$ cat src/rtl/array_bin_mult_pkg.sv
// Shared width constants for the array multiplier slice.
package array_bin_mult_pkg;
    localparam int W  = 16;
    localparam int PW = 2 * W;
endpackage

$ cat src/rtl/array_bin_mult_fa_cell.sv
// One-bit full adder used as the building block of the multiplier array.
module fa_cell (
    input  logic a,
    input  logic b,
    input  logic cin,
    output logic sum,
    output logic cout
);
    assign sum  = a ^ b ^ cin;
    assign cout = (a & b) | (a & cin) | (b & cin);
endmodule

$ cat src/rtl/array_bin_mult.sv
// Two-stage unsigned W x W multiplier: registered operands, carry-save array of
// full-adder rows, ripple-carry final row, registered product.
module array_bin_mult
    import array_bin_mult_pkg::*;
(
    input  logic          clock,
    input  logic          reset,
    input  logic          start,
    input  logic [W-1:0]  mlier,
    input  logic [W-1:0]  mcand,
    output logic [PW-1:0] prodt,
    output logic          valid
);
    logic [W-1:0]  a_p1;
    logic [W-1:0]  b_p1;
    logic          vld_p1;
    logic [W-1:0]  pp [W];
    logic [PW-1:0] prod_c;

    // Stage 1: operand capture
    always_ff @(posedge clock or negedge reset) begin
        if (!reset) begin
            a_p1   <= '0;
            b_p1   <= '0;
            vld_p1 <= 1'b0;
        end else begin
            vld_p1 <= start;
            if (start) begin
                a_p1 <= mlier;
                b_p1 <= mcand;
            end
        end
    end

    always_comb begin
        for (int i = 0; i < W; i++) begin
            pp[i] = a_p1 & {W{b_p1[i]}};
        end
    end

    assign prod_c[0] = pp[0][0];

    // Row i holds sum bits of weight i+j and carry bits of weight i+j+1;
    // its bit 0 is already final and becomes product bit i.
    for (genvar i = 1; i < W; i++) begin : row
        logic [W-1:0] s_v;
        logic [W-1:0] c_v;
        for (genvar j = 0; j < W; j++) begin : col
            logic sin;
            logic cin;
            if (i == 1) begin : g_first
                assign cin = 1'b0;
                if (j < W - 1) begin : g_in
                    assign sin = pp[0][j+1];
                end else begin : g_top
                    assign sin = 1'b0;
                end
            end else begin : g_rest
                assign cin = row[i-1].c_v[j];
                if (j < W - 1) begin : g_in
                    assign sin = row[i-1].s_v[j+1];
                end else begin : g_top
                    assign sin = 1'b0;
                end
            end
            fa_cell u_fa (
                .a   (pp[i][j]),
                .b   (sin),
                .cin (cin),
                .sum (s_v[j]),
                .cout(c_v[j])
            );
        end
        assign prod_c[i] = s_v[0];
    end

    // Final carry out of the ripple row is always zero for unsigned operands.
    for (genvar j = 0; j < W; j++) begin : rip
        logic b_in;
        logic ci;
        logic co;
        if (j < W - 1) begin : g_in
            assign b_in = row[W-1].s_v[j+1];
        end else begin : g_top
            assign b_in = 1'b0;
        end
        if (j == 0) begin : g_c0
            assign ci = 1'b0;
        end else begin : g_cn
            assign ci = rip[j-1].co;
        end
        fa_cell u_fa (
            .a   (row[W-1].c_v[j]),
            .b   (b_in),
            .cin (ci),
            .sum (prod_c[W+j]),
            .cout(co)
        );
    end

    // Stage 2: product register
    always_ff @(posedge clock or negedge reset) begin
        if (!reset) begin
            prodt <= '0;
            valid <= 1'b0;
        end else begin
            valid <= vld_p1;
            if (vld_p1) begin
                prodt <= prod_c;
            end
        end
    end
endmodule

$ cat config.mk
export PLATFORM = ihp-sg13g2
export DESIGN_NAME = array_bin_mult
export DESIGN_NICKNAME = d
export VERILOG_FILES = /design/src/rtl/array_bin_mult_pkg.sv /design/src/rtl/array_bin_mult_fa_cell.sv /design/src/rtl/array_bin_mult.sv
export SDC_FILE = /design/constraint.sdc
export NUM_CORES = 1
export LEC_CHECK = 0
export ABC_AREA = 0
export BUFFER_PORTS_ARGS = -buffer_cell sg13g2_buf_1
export CAP_MARGIN = 10
export CELL_PAD_IN_SITES_DETAIL_PLACEMENT = 1
export CELL_PAD_IN_SITES_GLOBAL_PLACEMENT = 2
export CORE_MARGIN = 24
export CORE_UTILIZATION = 43
export CTS_CLUSTER_DIAMETER = 100
export DETAILED_ROUTE_END_ITERATION = 7
export PLACE_DENSITY = 0.92
export SYNTH_ARGS = -nofsm -noshare
export SYNTH_HDL_FRONTEND = slang
export SYNTH_SLANG_ARGS = --single-unit
$ cat constraint.sdc
create_clock -name clock -period 8.5 [get_ports clock]
set_input_delay 0.425 -clock clock [delete_from_list [all_inputs] [get_ports clock]]
set_output_delay 0.425 -clock clock [all_outputs]
set_load 0.01 [all_outputs]
==> flow_summary.toml, run 1 <==
[status]
status = "finished with violations"
violations = "max-fanout violations"

[timing]
drv_fanout = 1
final-hold-violation-count = 0
rsz0062_at_grt = "no"
min_period_ps = 7650
timing.final.crit_share_pct = 90.0
setup_tns_ps = 0
relSlewSlack_pct = 75.9
finalClockSkew_ps = 15.6
maxSlewViolCount = 0
finalSetupViolCount = 0
worst_pin_slew_ps = 604
fmax_mhz = 131
holdWs_ps = 290

[clocking]
cts_setup_buffers = 0
cts_buffers = 17
clkSinkCount = 66
cts_resized = 0
cts.path.max_buffers = 2
cts-hold-fix-buffers = 0
h-tree-depth = 4
clkTransAtPathRegs_ps = 30
clk_latency_ps = 230
cts_tree = "built"
cts_root_buf = "buf_16"

[finish]
drive_gt1_share_pct = 2.07
multiInputGateArea_um2 = 30000
ff_latch_area_um2 = 3230
instances_no_fill = 3422
nets = 3445
mostFrequentLayoutCell = "nand2_1"
num_antenna_cells = 0
final_util_pct = 42.1
areaGrowthSynthToFinish_pct = -3.06
layout_common_cells = "nand2_1 (461), buf_1 (351), o21ai_1 (302)"
fillers = 7027

[drt]
drt-total-wl_um = 106000
drt_iter0_markers = 1578
dr.pass1.iters = 5
via_per_inst = 7.20
ant_nets = 0
route.detailed.drc = 0
wl_per_cell_um = 30.9
vias = 24600

[floorplanning]
io_pins = 68
die_height_um = 346
rows = 78
start_util_pct = 43.4
n_tap_cell = 0
core_region_area_um2 = 87700
fp.dieArea_um2 = 120000
dieWidth_um = 346

[synthesis]
synth-main-ff-cell = "dfrbpq_1"
yosys_warnings = 1
ys_seq_area_share_pct = 8.48
synth_area_um2 = 38100
synthCells = 3520
syn_area_per_cell_um2 = 10.8
ys_seq_elements = 66
syn_nets = 3555
synth_cell_type_count = 41

[worst_setup_path]
startpoint_type = "register"
crit_path_end_kind = "register"
crit_fanout = 8
crit_type = "reg2reg"
timing.critical_path.mode_cell = "nand4_1"
cp_slowest_cell = "o21ai_1"
slowest_delay_ps = 370
critPathArrivalTime_ps = 7770
crit_required_ps = 8620

[placement]
hpwl_um = 86400
io_buffer_count = 67
dp_cells = 3391
gp_congestion = 0.522

[power_and_ir_drop]
ir_worst_vdd_v = 0.00865
leakage_nw = 2930
power_mw = 6.98
power_density_nw_per_um2 = 189

[global_routing]
grt_usage_pct = 11.1
grt_max_degree = 17
grt_pass1_wl_um = 164000
grt_pass1_vias = 24200
antenna_found_initial = 0
grt_overflow = 0

[min_path]
min_path_type = "reg2reg"

[run]
max-cap-violations = 0
Yosys cell counts (3+ instances only):
cell type | number | area share, %
buf_8 | 20 | 1.2
buf_4 | 43 | 1.6
inv_2 | 3 | 0.057
a221oi_1 | 103 | 3.9
o21ai_1 | 302 | 7.2
nand2_2 | 6 | 0.17
nand3b_1 | 41 | 1.4
nand2_1 | 461 | 8.8
nor3_2 | 6 | 0.26
xnor2_1 | 191 | 7.3
nor4_2 | 14 | 0.80
a22oi_1 | 72 | 2.0
and4_1 | 46 | 1.8
nor3_1 | 105 | 2.5
or2_1 | 51 | 1.2
buf_16 | 6 | 0.71
and3_1 | 31 | 1.0
nand3_1 | 170 | 4.0
dfrbpq_1 | 66 | 8.5
nand2b_1 | 54 | 1.3
buf_2 | 115 | 2.7
and2_1 | 104 | 2.5
inv_1 | 57 | 0.81
or3_1 | 31 | 1.0
a21o_1 | 134 | 4.5
or4_1 | 26 | 0.99
nor2b_1 | 31 | 0.74
nand4_1 | 120 | 3.4
a21oi_2 | 12 | 0.46
nand2b_2 | 3 | 0.11
buf_1 | 296 | 5.6
nor4_1 | 84 | 2.4
xor2_1 | 65 | 2.5
a21oi_1 | 248 | 5.9
mux2_1 | 95 | 4.5
nor2_1 | 297 | 5.7
nor2_2 | 6 | 0.17
where the power goes:
part / internal [mW] / switching [mW] / total [mW]
Combinational: 2.25 / 3.66 / 5.91
Clock: 0.293 / 0.144 / 0.440
Sequential: 0.580 / 0.0448 / 0.625
sequential cells by signal (all words and copies together), names as in the netlist:
| signal | count |
|---|---|
| prodt | 32 |
| a_p1 | 16 |
| b_p1 | 16 |
| vld_p1 | 1 |
| valid | 1 |
worst paths after layout:
path	start	endpoint	slack [ps]	cells past startpoint
setup / recovery	b_p1[0]	prodt[29]	850	38
max in group asynchronous	reset	b_p1[0]	7050	4
min in group asynchronous	reset	prodt[9]	460	1
hold / removal	vld_p1	prodt[19]	290	1
hold reg to reg	vld_p1	prodt[19]	290	1
setup reg to reg	b_p1[0]	prodt[29]	850	38
routing by layer:
layer	track usage, %	routed length [um]
Metal2	27.1	53600
Metal3	17.9	47700
Metal4	0.509	4530
Metal5	0	31
area by class of cell:
type | count | area share, %
multi-input cells | 2913 | 81.1
flip-flops and latches | 66 | 8.75
repair buffers | 351 | 6.89
clock buffers | 17 | 2.09
inverters | 61 | 0.928
clock inverters | 14 | 0.206
critical path, delay by kind of cell (launching register included):
kind	cells	cell delay [ps]
compound gates	9	1640
buf+inv	4	760
xor+xnor	4	840
flops	1	270
simple gates	19	3730
mux	2	310
logic make-up after synthesis:
logic type | Yosys count | synth area share (%)
buffers and inverters | 541 | 12.9
multiplexers | 96 | 4.62
flip-flops | 66 | 8.48
AND/OR/NAND/NOR | 1688 | 40.2
XOR/XNOR | 256 | 9.75
AO/OA/AOI/OAI | 873 | 24.1
per-stage QoR:
| stage | setup WS (ps) | instance area, um2 |
|---|---|---|
| global route | 298 | 37000 |
| CTS | 1100 | 37000 |
| detailed placement | 1100 | 36100 |
| floorplan | 2750 | 38100 |
| global placement | 1310 | 36100 |
| finish | 847 | 37000 |
Power figures use the tool's default switching activity.
==> inputs of run 2 (changes only) <==
--- a/config.mk
+++ b/config.mk
@@ -11,10 +11,10 @@
 export CELL_PAD_IN_SITES_DETAIL_PLACEMENT = 1
 export CELL_PAD_IN_SITES_GLOBAL_PLACEMENT = 2
 export CORE_MARGIN = 24
-export CORE_UTILIZATION = 43
+export CORE_UTILIZATION = 40
 export CTS_CLUSTER_DIAMETER = 100
 export DETAILED_ROUTE_END_ITERATION = 7
-export PLACE_DENSITY = 0.92
+export PLACE_DENSITY = 0.86
 export SYNTH_ARGS = -nofsm -noshare
 export SYNTH_HDL_FRONTEND = slang
 export SYNTH_SLANG_ARGS = --single-unit
==> constraint.sdc (replaced) <==
create_clock -name clock -period 7.65 [get_ports clock]
set_input_delay 0.3825 -clock clock [delete_from_list [all_inputs] [get_ports clock]]
set_output_delay 0.3825 -clock clock [all_outputs]
set_load 0.01 [all_outputs]
==> flow_summary.toml, run 2 (same netlist as run 1, synthesis figures left out) <==
[status]
status = "finished with violations"
violations = "max-fanout violations"

[timing]
maxSlewViolCount = 0
finalClockSkew_ps = 30.4
drv_fanout = 1
relSlewSlack_pct = 79.4
fmax_mhz = 139
worst_pin_slew_ps = 516
finalSetupViolCount = 0
finalWorstSetupSlack_ps = 455
holdWs_ps = 294
timing.final.crit_share_pct = 94.1
min_period_ps = 7190
final-hold-violation-count = 0

[clocking]
cts.path.max_buffers = 2
cts-hold-fix-buffers = 0
cts_buffers = 17
h-tree-depth = 4
clkTransAtPathRegs_ps = 30
cts_root_buf = "buf_16"
clkSinkCount = 66
clk_latency_ps = 240
cts_tree = "built"

[worst_setup_path]
crit_required_ps = 7770
critPathArrivalTime_ps = 7310
startpoint_type = "register"
slowest_delay_ps = 390
crit_path_end_kind = "register"
timing.critical_path.mode_cell = "a221oi_1"
crit_fanout = 8
crit_type = "reg2reg"
cp_slowest_cell = "nand4_1"

[power_and_ir_drop]
ir_worst_vdd_v = 0.00742
power_density_nw_per_um2 = 209
leakage_nw = 3310

[floorplanning]
dieWidth_um = 357
n_tap_cell = 0
io_pins = 68
rows = 81
die_height_um = 357
start_util_pct = 40.3
fp.dieArea_um2 = 127000
core_region_area_um2 = 94500

[finish]
fillers = 7520
multiInputGateArea_um2 = 30000
mostFrequentLayoutCell = "nand2_1"
nets = 3535
final_util_pct = 40.0
largest_reg_flops = 32
drive_gt1_share_pct = 3.08
largest-register = "prodt"
ff_latch_area_um2 = 3240
layout_common_cells = "nand2_1 (458), buf_1 (412), o21ai_1 (302)"
num_antenna_cells = 0
final_area_um2 = 37800
reg_top3 = "prodt (32), a_p1 (16), b_p1 (16)"
areaGrowthSynthToFinish_pct = -0.952

[global_routing]
grt_max_degree = 17
grt_pass1_vias = 24000
grt_overflow = 0
antenna_found_initial = 0
use_metal2_pct = 25.0
grt_pass1_wl_um = 164000
metal4_usage_pct = 0.182
grt.busiest_layer = "Metal2"
global_route.usage.metal3_pct = 17.7
grt_usage_pct = 10.5

[run]
max-cap-violations = 0

[drt]
wl_per_cell_um = 30.2
via_per_inst = 7.02
drt-total-wl_um = 106000
ant_nets = 0
dr.pass1.iters = 5
vias = 24700
route.detailed.drc = 0
drt_iter0_markers = 1619

[placement]
io_buffer_count = 67
dpl_worst_slack_ps = 342
place_area_um2 = 36200
gp_congestion = 0.522
hpwl_um = 86600

[min_path]
min_path_type = "reg2reg"
-- run 2: cell types whose count changed in the layout (fill, tap and decap cells not counted), moves of 2 or more --
cell,previous run,this run
buf_1,351,412
buf_2,0,22
buf_4,0,5
nand2_1,461,458
nand2_2,6,9
buf_8,0,2
-- run 2: routing by layer --
metal | vias to the layer above | wire [um]
Metal1 | 12300 | -
Metal2 | 11700 | 52600
Metal3 | 633 | 49600
Metal4 | 20 | 3860
Metal5 | - | 121
-- run 2: power breakdown --
| group | total [mW] | switching (mW) | internal (mW) |
|---|---|---|---|
| Clock | 0.504 | 0.175 | 0.326 |
| Combinational | 6.69 | 4.03 | 2.67 |
| Sequential | 0.692 | 0.0480 | 0.644 |
-- run 2: worst max-delay path, delay by kind of cell (launching register included) --
family | cells | cell delay, ps
flip-flops | 1 | 300
XOR/XNOR | 5 | 1010
AO/OA/AOI/OAI | 12 | 2190
AND/OR/NAND/NOR | 15 | 2450
buffers and inverters | 5 | 820
multiplexers | 2 | 290
-- run 2: path summary, 6_finish.rpt --
kind | from | to | slack (ps) | cells after the start
setup / recovery | b_p1[1] | prodt[29] | 460 | 39
hold / removal | prodt[15] | prodt[15] | 290 | 2
setup reg to reg | b_p1[1] | prodt[29] | 460 | 39
hold reg to reg | prodt[15] | prodt[15] | 290 | 2
max in group asynchronous | reset | b_p1[9] | 6130 | 5
min in group asynchronous | reset | prodt[0] | 570 | 2
-- run 2: final cells by class --
class	count	area share, %
sequential	66	8.57
multi-input combinational	2913	79.5
inverter	61	0.908
clock inverter	14	0.202
timing repair buffer	441	8.76
clock buffer	17	2.04
-- run 2: stage by stage --
stage	power [mW]	setup TNS, ps	std cells
after floorplan	6.10	0	3520
after global placement	6.94	0	3399
after detailed placement	7.06	0	3399
after CTS	7.60	0	3430
after global routing	8.61	-71.0	3512
final	7.89	0	3512
-- run 2: timing repair --
action                                  in CTS  in global routing
hold endpoints to repair                     0                  0
endpoints found under the setup margin       0                  8
setup buffers                                0                 82
resized for setup                            0                  8
